--- src/rtl/uart_rx.sv ---
// 8N1 UART receiver, LSB first: synchronises the serial line, detects the start bit and samples
// each bit at mid-period using a runtime bit period latched at start detect.
module uart_rx #(
    parameter int unsigned DW          = 8,
    parameter int unsigned SYNC_STAGES = 2
) (
    input  logic          clk,
    input  logic          rst,
    input  logic          sel,
    input  logic [19:0]   baud,
    input  logic          rx_in,
    output logic [DW-1:0] dout,
    output logic          rx_valid,
    output logic          rx_err,
    output logic          rx_busy
);

    localparam int unsigned BW = 20;
    localparam int unsigned IW = (DW > 1) ? $clog2(DW) : 1;
    localparam logic [BW-1:0] BAUD_MIN = BW'(4);

    typedef enum logic [2:0] {
        S_IDLE,
        S_START,
        S_DATA,
        S_STOP,
        S_WAIT_HI
    } state_t;

    state_t                 r_state;
    state_t                 w_state_nxt;
    logic [SYNC_STAGES-1:0] r_sync;
    logic                   r_rx_p;
    logic                   w_rx_s;
    logic [BW-1:0]          r_cnt;
    logic [BW-1:0]          w_cnt_nxt;
    logic [BW-1:0]          r_baud;
    logic [BW-1:0]          w_baud_nxt;
    logic [IW-1:0]          r_idx;
    logic [IW-1:0]          w_idx_nxt;
    logic [DW-1:0]          r_sr;
    logic [DW-1:0]          w_sr_nxt;
    logic [DW-1:0]          r_dout;
    logic [DW-1:0]          w_dout_nxt;
    logic                   r_valid;
    logic                   w_valid_nxt;
    logic                   r_err;
    logic                   w_err_nxt;
    logic                   r_busy;
    logic                   w_busy_nxt;
    logic                   w_start;
    logic                   w_half;
    logic                   w_full;
    logic                   w_last;

    assign w_rx_s = r_sync[SYNC_STAGES-1];

    // Line synchroniser; resets to the idle (high) level so reset never looks like a start bit
    always_ff @(posedge clk) begin
        if (!rst) begin
            r_sync <= '1;
            r_rx_p <= 1'b1;
        end else begin
            r_sync <= {r_sync[SYNC_STAGES-2:0], rx_in};
            r_rx_p <= w_rx_s;
        end
    end

    assign w_start = sel & r_rx_p & ~w_rx_s & (baud >= BAUD_MIN);
    assign w_half  = (r_cnt == ((r_baud >> 1) - BW'(1)));
    assign w_full  = (r_cnt == (r_baud - BW'(1)));
    assign w_last  = (r_idx == IW'(DW - 1));

    always_ff @(posedge clk) begin
        if (!rst) begin
            r_state <= S_IDLE;
        end else begin
            r_state <= w_state_nxt;
        end
    end

    always_comb begin
        w_state_nxt = r_state;
        if (!sel) begin
            w_state_nxt = S_IDLE;
        end else begin
            case (r_state)
                S_IDLE:    if (w_start) w_state_nxt = S_START;
                S_START:   if (w_half) w_state_nxt = w_rx_s ? S_IDLE : S_DATA;
                S_DATA:    if (w_full && w_last) w_state_nxt = S_STOP;
                S_STOP:    if (w_full) w_state_nxt = w_rx_s ? S_IDLE : S_WAIT_HI;
                S_WAIT_HI: if (w_rx_s) w_state_nxt = S_IDLE;
                default:   w_state_nxt = S_IDLE;
            endcase
        end
    end

    always_comb begin
        w_cnt_nxt   = r_cnt + BW'(1);
        w_baud_nxt  = r_baud;
        w_idx_nxt   = r_idx;
        w_sr_nxt    = r_sr;
        w_dout_nxt  = r_dout;
        w_valid_nxt = 1'b0;
        w_err_nxt   = 1'b0;
        w_busy_nxt  = (w_state_nxt != S_IDLE);
        case (r_state)
            S_IDLE: begin
                w_cnt_nxt = '0;
                if (w_start) w_baud_nxt = baud;
            end
            S_START: begin
                if (w_half) begin
                    w_cnt_nxt = '0;
                    w_idx_nxt = '0;
                end
            end
            S_DATA: begin
                if (w_full) begin
                    w_cnt_nxt = '0;
                    w_sr_nxt  = {w_rx_s, r_sr[DW-1:1]};
                    w_idx_nxt = r_idx + IW'(1);
                end
            end
            S_STOP: begin
                if (w_full) begin
                    w_cnt_nxt = '0;
                    if (w_rx_s) begin
                        w_dout_nxt  = r_sr;
                        w_valid_nxt = 1'b1;
                    end else begin
                        w_err_nxt = 1'b1;
                    end
                end
            end
            default: w_cnt_nxt = '0;
        endcase
        // Disabling the receiver abandons the frame without reporting anything
        if (!sel) begin
            w_cnt_nxt   = '0;
            w_dout_nxt  = r_dout;
            w_valid_nxt = 1'b0;
            w_err_nxt   = 1'b0;
        end
    end

    always_ff @(posedge clk) begin
        if (!rst) begin
            r_cnt   <= '0;
            r_baud  <= '0;
            r_idx   <= '0;
            r_sr    <= '0;
            r_dout  <= '0;
            r_valid <= 1'b0;
            r_err   <= 1'b0;
            r_busy  <= 1'b0;
        end else begin
            r_cnt   <= w_cnt_nxt;
            r_baud  <= w_baud_nxt;
            r_idx   <= w_idx_nxt;
            r_sr    <= w_sr_nxt;
            r_dout  <= w_dout_nxt;
            r_valid <= w_valid_nxt;
            r_err   <= w_err_nxt;
            r_busy  <= w_busy_nxt;
        end
    end

    assign dout     = r_dout;
    assign rx_valid = r_valid;
    assign rx_err   = r_err;
    assign rx_busy  = r_busy;

endmodule
--- config.mk ---
export PLATFORM = asap7
export DESIGN_NAME = uart_rx
export DESIGN_NICKNAME = d
export VERILOG_FILES = /design/src/rtl/uart_rx.sv
export SDC_FILE = /design/constraint.sdc
export NUM_CORES = 1
export LEC_CHECK = 0
export ABC_AREA = 1
export BUFFER_PORTS_ARGS = -buffer_cell BUFx4_ASAP7_75t_R
export CAP_MARGIN = 20
export CORE_MARGIN = 1
export CORE_UTILIZATION = 40
export CORNER = WC
export DETAILED_ROUTE_END_ITERATION = 8
export PLACE_DENSITY = 0.69
export SYNTH_ARGS = -nofsm -noshare
export SYNTH_HDL_FRONTEND = slang
export SYNTH_SLANG_ARGS = --single-unit
--- constraint.sdc ---
# times in ps, capacitances in fF
create_clock -name clk -period 690 [get_ports clk]
set_input_delay 103.5 -clock clk [delete_from_list [all_inputs] [get_ports clk]]
set_output_delay 103.5 -clock clk [all_outputs]
set_load 2 [all_outputs]
## Yosys cells after proc, flatten, opt, wreduce, memory -nomap -nowiden

Index checks and enable logic that the tools add are counted.
Widths: inputs -> output; s select.

| cells by class | value |
|---|---|
| muxes and demuxes | 17 |
| magnitude comparators | 1 |
| add/subtract/negate cells | 4 |
| reductions and logical operators | 11 |
| eq/ne operators | 9 |
| bitwise gates (word level) | 4 |

Operators with widths:

| operator | count |
|---|---|
| $eq 20x20->1 | 2 |
| $mux 20 | 2 |
| $pmux 20 s2 | 1 |
| $mux 3 | 9 |
| $add 20x1->20 const B | 1 |
| $ge 20x3->1 const B | 1 |
| $sub 19x1->20 const B | 1 |
| $sub 20x1->20 const B | 1 |
| $pmux 3 s5 | 1 |
| $reduce_and 4->1 | 2 |
| $eq 3x2->1 const B | 2 |
| $eq 3x3->1 const B | 2 |
| $pmux 3 s2 | 1 |
| $reduce_and 2->1 | 3 |
| $ne 2x2->1 const B | 2 |
| $add 3x1->3 const B | 1 |
| $and 1x1->1 | 3 |
| $eq 3x1->1 const B | 1 |
| $logic_not 3->1 | 1 |
| $reduce_and 3->1 | 1 |
| $reduce_bool 3->1 | 1 |
| $mux 1 | 2 |
| $mux 2 | 1 |
| $reduce_bool 2->1 | 1 |
| 3 further kinds | 3 |

| word-level totals | value |
|---|---|
| output and inout bits | 11 |
| flip-flop bits (word level) | 68 |
| input bits | 24 |

## Longest topological paths before layout

Gate-level depths: netlist (run 1).

| depth | value |
|---|---|
| word-level depth | 7 |
| gate-level depth with buffers | 17 |
| depth with buffers taken out | 15 |

## Worst setup path before layout (run 1)

OpenSTA, ideal clock, no wires.

| timing path | value |
|---|---|
| kind | flip-flop to flip-flop |
| start | register r_baud[4] |
| end | register r_cnt[19] |
| period minus slack after synthesis | 655.2 ps |
| data required time | 660.0 ps |
| arrival time | 625.2 ps |
| slack | 34.8 ps |
| cell stages (with the launch flop) | 15 |
| path buffers | 2 |
| path through | DFFHQNx1 > NAND2x2 > NOR2x2 > NAND2x1 > NOR2x1 > NAND2x1 > OAI21x1 > XOR2x2 > NOR3x2 > NAND2x2 > NAND2x2 > AO21x2 > BUFx12f > BUFx12f > AOI21x1 |

| on the way | value |
|---|---|
| longest elaborated chain between the ends | 4 |
| elaborated cells between the ends (all ways) | 7 |
| those cells by class | add/sub (2); eq/ne (2); mux (3) |

RTL lines:

| what | RTL line | text |
|---|---|---|
| start, declared | 37 | `logic [BW-1:0] r_baud;` |
| start signal, assigned | 159 | `r_baud <= w_baud_nxt;` |
| $sub 20x1->20 or $sub 19x1->20 (tied branches) | 71, 70 |  |
| $eq 20x20->1, on equally long branches | 71, 70 |  |
| $mux 20, on equally long branches | 119, 126, 113 |  |
| $pmux 20 s2 * | 107 | `case (r_state)` |
| end signal, assigned | 158 | `r_cnt <= w_cnt_nxt;` |
| end, declared | 35 | `logic [BW-1:0] r_cnt;` |

Mark *: on every way between the ends. The rest lies on a longest branch, timed or not.
A chain may end at the register's enable or synchronous reset.

## Worst setup path in the final report (run 1)

| timing path | value |
|---|---|
| start | register r_baud[5] |
| end | register r_cnt[19] |

Same word-level chain as after synthesis.

==> impl_metrics.toml, run 1 <==
[yosys]
synth.area.top_cells = "DFFHQNx1, NAND2x1, XOR2x2"
async_flop_share_pct = 0
synthFlopType = "DFFHQNx1"
synth_warnings = 1
syn_nets = 727
synth.largest_area_cell = "DFFHQNx1"
netlist.area_leader.share_pct = 23.4
synth_area_um2 = 84.9
yosysUniqueCellTypes = 35
yosysSeqAreaShare_pct = 23.4
syn_area_per_cell_um2 = 0.121
synth_cells = 703
synth_seq_cells = 68

[finish]
syn_to_final_growth_pct = 10.1
antenna_cells = 0
fillers = 1045
drive_above_1_share_pct = 33.1
fin_nets = 778

[clock_tree]
cts_max_level = 3
path_clk_slew_ps = 39
clock_latency_ps = 95
cts_tree = "done"
cts_buffers = 9
cts_buffer_depth = 2
numClockSinks = 68
cts-root-buf = "BUFx4"

[setup_path]
crit_family = "simple AND/OR/NAND/NOR gates"
path_cells = "BUFx3 -> NAND2x1 -> NOR2x2 -> INVx1 -> NOR2x2 -> XOR2x2 -> NAND2x2 -> NOR2x2 -> NAND2x2 -> NOR2x2 -> NAND2x2 -> NAND2x2 -> AO21x2 -> BUFx2 -> AOI21x1"
cp.required_ps = 762
crit_type = "reg -> reg"
endpoint_kind = "flop"
cp_num_buf_inv = 3
cp-start-kind = "flop"
slowest_delay_ps = 104
arrival_ps = 741
cp_slowest_cell = "DFFHQNx1"
crit_fanout = 6

[grt]
grt_pass1_vias = 5099
grt_max_degree = 28
grt-ovfl-total = 0
grt_usage_pct = 7.41
grt_pass1_wl_um = 2590

[die]
io_pins = 35
die_w_um = 16.6
start_util_pct = 40.8
std_cell_rows = 53
dieArea_um2 = 274
dieHeight_um = 16.6
core_area_um2 = 208

[job]
drv_cap = 0

[timing]
maxSlewHeadroom_pct = 50.3
max_freq_mhz = 1500
slew_violations = 0
hold_viol = 0
finalSetupTns_ps = 0
clock_skew_ps = 6.81
period_minus_slack_ps = 669
setup_viol = 0
worst_pin_slew_ps = 159
rsz0062_at_grt = "false"
min_period_over_period_pct = 96.9

[detailed_routing]
dr.max_layer_used = "M5"
first_pass_iters = 2
vias = 5697
drt-m2-wl_um = 709
m4_length_um = 112
drt-initial-drc-count = 77
m3_length_um = 822
via_per_inst = 6.59
wl_um = 1680
ant_nets = 0
wl_per_cell_um = 1.94
drc = 0

[run_status]
status = "finished clean"

[placement]
post-dp-hpwl_um = 1390
place.gp.congestion = 0.580
io_buffers = 34

[hold_path]
worstHoldPathType = "in -> reg"

[power_and_ir_drop]
finalPower_mw = 0.251
p_leak_nw = 1160
ir_drop_uv = 1220
p_per_area_nw_per_um2 = 2690
## repair_timing
action / 4_1_cts / 5_1_grt
hold buffers: 0 / 0
resized for setup: 0 / 5
setup endpoints to repair: 0 / 28
setup buffers: 0 / 17
## path summary, 6_finish.rpt
path | startpoint | endpoint | slack [ps] | cells after the start
hold / removal | baud[0] | r_baud[0] | 51 | 2
setup / recovery | r_baud[5] | r_cnt[19] | 21 | 15
hold reg to reg | r_sync[0] | r_sync[1] | 63 | 1
setup reg to reg | r_baud[5] | r_cnt[19] | 21 | 15
## per-layer routing
| layer | GRT usage, % | vias up |
|---|---|---|
| M7 | 0 | - |
| M6 | 0 | 0 |
| M5 | 1.70 | 0 |
| M4 | 1.76 | 28 |
| M3 | 14.5 | 234 |
| M2 | 18.1 | 3097 |
| M1 | - | 2338 |
## cell families after synthesis
group           count (synthesis)  synth area share, %
simple gates                  300                 37.2
compound gates                146                 18.8
buf+inv                       123                 8.14
flops                          68                 23.4
xor+xnor                       66                 12.5
## report_power, final
group,switching (mW),internal (mW),total [mW]
logic,0.0541,0.0391,0.0942
registers,0.00166,0.0928,0.0947
clock network,0.0377,0.0246,0.0623
## Yosys cell counts (3+ instances only)
library cell,count
NAND2x1,96
NAND3x1,24
NAND2x2,8
AND3x1,11
AOI21x1,42
OA21x2,39
DFFHQNx1,68
XNOR2x2,18
NOR3x1,17
AND2x2,15
INVx1,90
OR5x1,3
OAI21x1,30
AO21x1,23
OR4x1,6
NOR2x2,18
OA211x2,6
BUFx2,24
NOR2x1,79
OR3x1,16
XOR2x2,47
## sequential cells by signal, indices dropped and copies added, names as in the netlist, 2 cells and up
register / flops
r_idx: 3
r_cnt: 20
r_sr: 8
dout: 8
r_baud: 20
r_state: 3
r_sync: 2
## through the flow
stage                     hold WS, ps  instance area [um2]  setup slack (ps)  util, %  instances
after detailed placement         67.8                 90.2              16.8     43.4        832
after floorplan                  67.4                 84.9              34.8        -        703
after CTS                        47.1                 91.8              6.55     44.2        848
after global placement           68.1                 90.2              19.7     43.4        832
final                            50.8                 93.4              21.1     44.9        865
after global routing             42.8                 93.4             0.739     44.9        865
## placed cells by master, fill, tap and decap left out, types with 3 or more instances in the layout
cell type,n
BUFx2,32
OR3x1,16
NAND3x1,23
XOR2x2,47
XNOR2x2,18
NOR3x1,17
DFFHQNx1,68
AND3x1,11
NAND3x2,3
NAND2x1,94
OR4x1,6
NOR2x1,78
OR5x1,3
OA21x2,39
NOR2x2,19
OAI21x1,30
AOI21x1,42
INVx2,3
BUFx4,43
BUFx3,3
NAND2x2,10
AND2x2,15
OA211x2,6
INVx1,89
AO21x1,23
## layout make-up
class	instances	area [um2]	share of cell area (%)
Tap cell	106	3.09	3.31
Clock buffer	10	1.04	1.11
Clock inverter	6	0.583	0.625
Inverter	92	4.07	4.36
Multi-Input combinational cell	512	58.4	62.6
Timing Repair Buffer	71	6.36	6.81
Sequential cell	68	19.8	21.2
Note: power is estimated with default switching activity, not from simulation.
==> run 2: changes to the inputs <==
CORE_ASPECT_RATIO = 1.5   (was not set)
PLACE_DENSITY = 0.71   (was 0.69)
clock period = 600 ps   (was 690 ps; I/O delays follow)
==> run 2 against run 1 <==
  * The flow now finishes with violations (negative setup slack)
  * Hold slack got worse by 12 ps
  * Routed wire length increased by 12%
  * Via count up 7.0%
  * Register-to-register slack worse by 24 ps
  * Sequential power increased by 14%
  * Clock power up 77%
  * Maximum frequency grew 11%
  * Final area increased by 11%
  * Global-route usage increased by 0.89 points
  * Sequential share of layout area shrank 2.0 points
  * First-iteration DRC count rose by 5.2%
  * Sequential cell count unchanged
==> impl_metrics.toml, run 2 (same netlist as run 1, synthesis figures left out) <==
[finish]
final_common_cell = "NAND2x1"
syn_to_final_growth_pct = 21.8
fin_nets = 854
fillers = 1036
utilization_pct = 49.8
design_area_um2 = 103
antenna_cells = 0
final_cell_mix = "NAND2x1, INVx1, BUFx2"
drive_above_1_share_pct = 41.3
top_regs = "r_baud: 20 flops, r_cnt: 20 flops"
instances_no_fill = 965

[power_and_ir_drop]
ir_drop_uv = 1580
p_comb_share_pct = 36.7
p_leak_nw = 1350
seqPwrFrac_pct = 31.4
p_int_mw = 0.227
switching_share_pct = 33.6
p_switching_mw = 0.116
finalPower_mw = 0.345
clkPwrFrac_pct = 31.9
p_per_area_nw_per_um2 = 3340

[detailed_routing]
vias = 6098
wl_per_cell_um = 1.95
drc = 0
wl_um = 1880
ant_nets = 0
first_pass_iters = 3
via_per_inst = 6.32
drt-initial-drc-count = 81

[setup_path]
crit_path_frequent_cell = "NAND2x2"
slowest_delay_ps = 106
endpoint_kind = "flop"
cp_num_buf_inv = 2
crit_family = "simple AND/OR/NAND/NOR gates"
crit_fanout = 6
critPathLaunch = "r_baud[4]"
cp_slowest_cell = "DFFHQNx1"
arrival_ps = 674
crit_type = "reg -> reg"
cp.required_ps = 671
reg2reg_from = "r_baud[4]"
cp-start-kind = "flop"
path_cells = "NAND2x2 -> NOR2x2 -> BUFx6f -> NAND3x2 -> XOR2x2 -> AND2x2 -> OAI21x1 -> NOR3x2 -> NAND2x2 -> NAND2x2 -> AO21x2 -> BUFx6f -> NOR3x1"

[grt]
grt_max_degree = 27
grt_usage_pct = 8.30
grt_pass1_wl_um = 2840
grt-ovfl-total = 0
grt_pass1_vias = 5775

[placement]
place.gp.congestion = 0.581
post-dp-hpwl_um = 1550
place_area_um2 = 96.2
dpl_worst_slack_ps = -21.5
dp.cells = 921
io_buffers = 34

[clock_tree]
hold_buffers = 0
cts_buffers = 9
numClockSinks = 68
cts_max_level = 3
clock_latency_ps = 94
cts_buffer_depth = 2
path_clk_slew_ps = 41
cts-root-buf = "BUFx4"
cts_tree = "done"

[hold_path]
hp-start = "baud[15]"
worstHoldPathType = "in -> reg"

[timing]
min_period_over_period_pct = 100
holdWs_ps = 38.7
clock_skew_ps = 7.72
fin_ws_ps = -2.45
setup_viol = 2
maxSlewHeadroom_pct = 57.4
hold_viol = 0
max_freq_mhz = 1660
worst_pin_slew_ps = 136
slew_violations = 0
period_minus_slack_ps = 602
finalSetupTns_ps = -3.50
rsz0062_at_grt = "true"

[die]
die_w_um = 13.9
std_cell_rows = 65
core_area_um2 = 208
start_util_pct = 40.9
dieHeight_um = 19.8
io_pins = 35
dieArea_um2 = 276

[job]
drv_cap = 0

[run_status]
status = "finished with violations"
failed_checks = "negative setup slack"
run 2: cell count changes in the layout (fill, tap and decap cells not counted), moves of 3 or more:
cell | before | now
NAND2x2 | 10 | 16
NOR2x1 | 78 | 72
NAND3x1 | 23 | 19
NOR2x2 | 19 | 25
NAND2x1 | 94 | 88
BUFx3 | 3 | 18
BUFx24 | 0 | 3
BUFx2 | 32 | 84
BUFx6f | 2 | 9
NAND3x2 | 3 | 7
run 2: final timing paths:
kind                            cells after the start          to  slack, ps
worst min-delay path                                2  r_baud[15]         39
worst max register to register                     13   r_cnt[14]         -2
worst max-delay path                               13   r_cnt[14]         -2
worst min register to register                      1   r_sync[1]         63
run 2: layout make-up:
type                       count  area, um2  area share (%)
multi-input combinational    512       59.6            57.7
sequential                    68       19.8            19.2
timing repair buffer         147       12.9            12.4
inverter                      92       4.17            4.03
tap                          130       3.79            3.67
clock buffer                  12       2.23            2.16
clock inverter                 4      0.831           0.804
run 2: power by group through the flow:
stage / combinational, mW / sequential (mW) / clock, mW
finish: 0.126 / 0.108 / 0.110
floorplan: 0.0940 / 0.113 / 0
detailed placement: 0.116 / 0.113 / 0
global route: 0.131 / 0.108 / 0.114
CTS: 0.120 / 0.108 / 0.111
global placement: 0.116 / 0.113 / 0
run 2: per-layer routing:
layer	track usage, %	vias up	wire (um)
M7	0	-	0
M6	0	0	0
M5	1.79	0	38
M4	1.24	31	100
M3	20.6	206	1100
M2	15.7	3373	641
M1	-	2488	-
run 2: worst reg2reg max path, stage delays in order, from the launching register on:
cell and delay [ps]:
DFFHQNx1 106, NAND2x2 45, NOR2x2 44, BUFx6f 39, NAND3x2 29, XOR2x2 55
AND2x2 37, OAI21x1 20, NOR3x2 40, NAND2x2 32, NAND2x2 17, AO21x2 52
BUFx6f 43, NOR3x1 21
run 2: what timing repair did:
action	4_1_cts	5_1_grt
setup buffers	9	17
pin swaps	9	36
endpoints found under the setup margin	41	41
resized for setup	13	28
gates cloned	1	1
==> run 3: changes to the inputs <==
CTS_BUF_LIST = BUFx8_ASAP7_75t_R   (was not set)
==> run 3 against run 2 <==
  * The run now ends clean
  * Total power decreased by 5.4%
  * Clock-buffer cell count decreased by 3
  * Final cell count unchanged
  * First-iteration DRC count decreased by 9.9%
  * Utilization decreased by 0.51 points
  * Routed wire length decreased by 1.4%
  * Non-clock buffer count unchanged
  * Sequential power about the same
  * Register-to-register slack improved by 4 ps
  * Critical path depth unchanged
  * Die area unchanged
  * Critical endpoint is now r_cnt[5]
==> impl_metrics.toml, run 3 (same netlist as run 1, synthesis figures left out) <==
[power_and_ir_drop]
p_per_area_nw_per_um2 = 3190
p_leak_nw = 1320
ir_drop_uv = 1380

[timing]
worst_pin_slew_ps = 139
maxSlewHeadroom_pct = 56.5
min_period_over_period_pct = 99.7
period_minus_slack_ps = 598
max_freq_mhz = 1670
setup_viol = 0
clock_skew_ps = 4.99
slew_violations = 0
rsz0062_at_grt = "true"
hold_viol = 0

[finish]
multi_input_area_um2 = 59.4
syn_to_final_growth_pct = 20.6
drive_above_1_share_pct = 40.8
final_cell_mix = "BUFx2, INVx1, NAND2x1"
top_regs = "r_baud: 20 flops, r_cnt: 20 flops"
design_area_um2 = 102
fin_nets = 854
fillers = 1046
final_common_cell = "BUFx2"
antenna_cells = 0
instances_no_fill = 965
seqCellArea_um2 = 19.8

[placement]
place_area_um2 = 96.2
place.gp.congestion = 0.581
dp.cells = 921
post-dp-hpwl_um = 1550
io_buffers = 34

[setup_path]
reg2reg_from = "r_baud[7]"
path_cells = "NAND2x2 -> BUFx2 -> INVx1 -> NAND3x2 -> XOR2x2 -> AND2x2 -> OAI21x1 -> NOR3x2 -> NAND2x2 -> NAND2x2 -> AO21x2 -> BUFx12f -> NOR2x1"
crit_path_frequent_cell = "NAND2x2"
slowest_delay_ps = 112
cp_slowest_cell = "DFFHQNx1"
cp-start-kind = "flop"
critPathLaunch = "r_baud[7]"
cp.required_ps = 655
crit_family = "simple AND/OR/NAND/NOR gates"
cp.depth = 13
reg2regPathDepth = 13
arrival_ps = 653
endpoint = "r_cnt[5]"
crit_fanout = 13
rrSetupSlack_ps = 2
cp_num_buf_inv = 3
crit_type = "reg -> reg"
endpoint_kind = "flop"
rr_endpoint = "r_cnt[5]"

[detailed_routing]
wl_per_cell_um = 1.92
drc = 0
ant_nets = 0
first_pass_iters = 2
drt-initial-drc-count = 73
wl_um = 1850
m3_length_um = 1090
vias = 6066
via_per_inst = 6.29
m4_length_um = 99
drt-m2-wl_um = 628

[grt]
grt_pass1_vias = 5786
globalRoutem2Util_pct = 15.7
top_usage_layer = "M3"
grt_max_degree = 27
m4_usage_pct = 1.24
use_m3_pct = 20.6
grt-ovfl-total = 0
grt_pass1_wl_um = 2840
grt_usage_pct = 8.33

[die]
io_pins = 35
std_cell_rows = 65
dieHeight_um = 19.8
dieArea_um2 = 276
die_w_um = 13.9
core_area_um2 = 208
start_util_pct = 40.9

[clock_tree]
path_clk_slew_ps = 26
numClockSinks = 68
cts_tree = "done"
cts_buffer_depth = 2
hold_buffers = 0
clock_latency_ps = 77
cts_max_level = 3
cts-root-buf = "BUFx8"
cts_buffers = 9

[job]
drv_cap = 0

[run_status]
status = "finished clean"

[hold_path]
hp-start = "baud[0]"
worstHoldPathType = "in -> reg"
## run 3: power by group
group / internal (mW) / switching, mW / total, mW
registers: 0.107 / 0.00158 / 0.109
clock network: 0.0457 / 0.0471 / 0.0929
logic: 0.0552 / 0.0676 / 0.124
total: 0.208 / 0.116 / 0.326
## run 3: worst min-delay path by stage
stage | endpoint | slack [ps] | cells past startpoint
CTS | r_baud[0] | 58 | 2
floorplan | r_sync[1] | 67 | 1
detailed placement | r_sync[1] | 68 | 1
global route | r_baud[0] | 57 | 2
finish | r_baud[0] | 60 | 2
global placement | r_sync[1] | 68 | 1
## run 3: layer usage
metal / part of all wire [%] / up-vias
M2: 34 / 3351
M6: 0 / 0
M7: 0 / -
M1: - / 2487
M4: 5.3 / 27
M3: 59 / 201
M5: 1.8 / 0
## run 3: area by class of cell
| type | instances | area share, % |
|---|---|---|
| clock buffer | 9 | 1.54 |
| clock inverter | 7 | 1.07 |
| inverter | 92 | 4.03 |
| multi-input combinational | 512 | 58.1 |
| sequential | 68 | 19.4 |
| tap | 130 | 3.71 |
| timing repair buffer | 147 | 12.2 |
## run 3: metrics by stage
step           hold WS [ps]  total power [mW]  setup slack (ps)  setup TNS (ps)  util [%]
2_1_floorplan          67.4             0.207             -41.1            -380         -
3_3_place_gp           68.0             0.229             -20.6            -547      46.4
3_5_place_dp           67.9             0.229             -21.5            -561      46.4
4_1_cts                58.3             0.321             -3.35           -8.53      48.2
5_1_grt                57.4             0.336             -18.5            -382      49.3
6_report               60.2             0.326              1.83               0      49.3
## run 3: what timing repair did
item,4_1_cts,5_1_grt
gates cloned,1,0
setup buffers,7,20
setup endpoints to repair,41,41
pin swaps,11,21
gates resized for setup,11,13
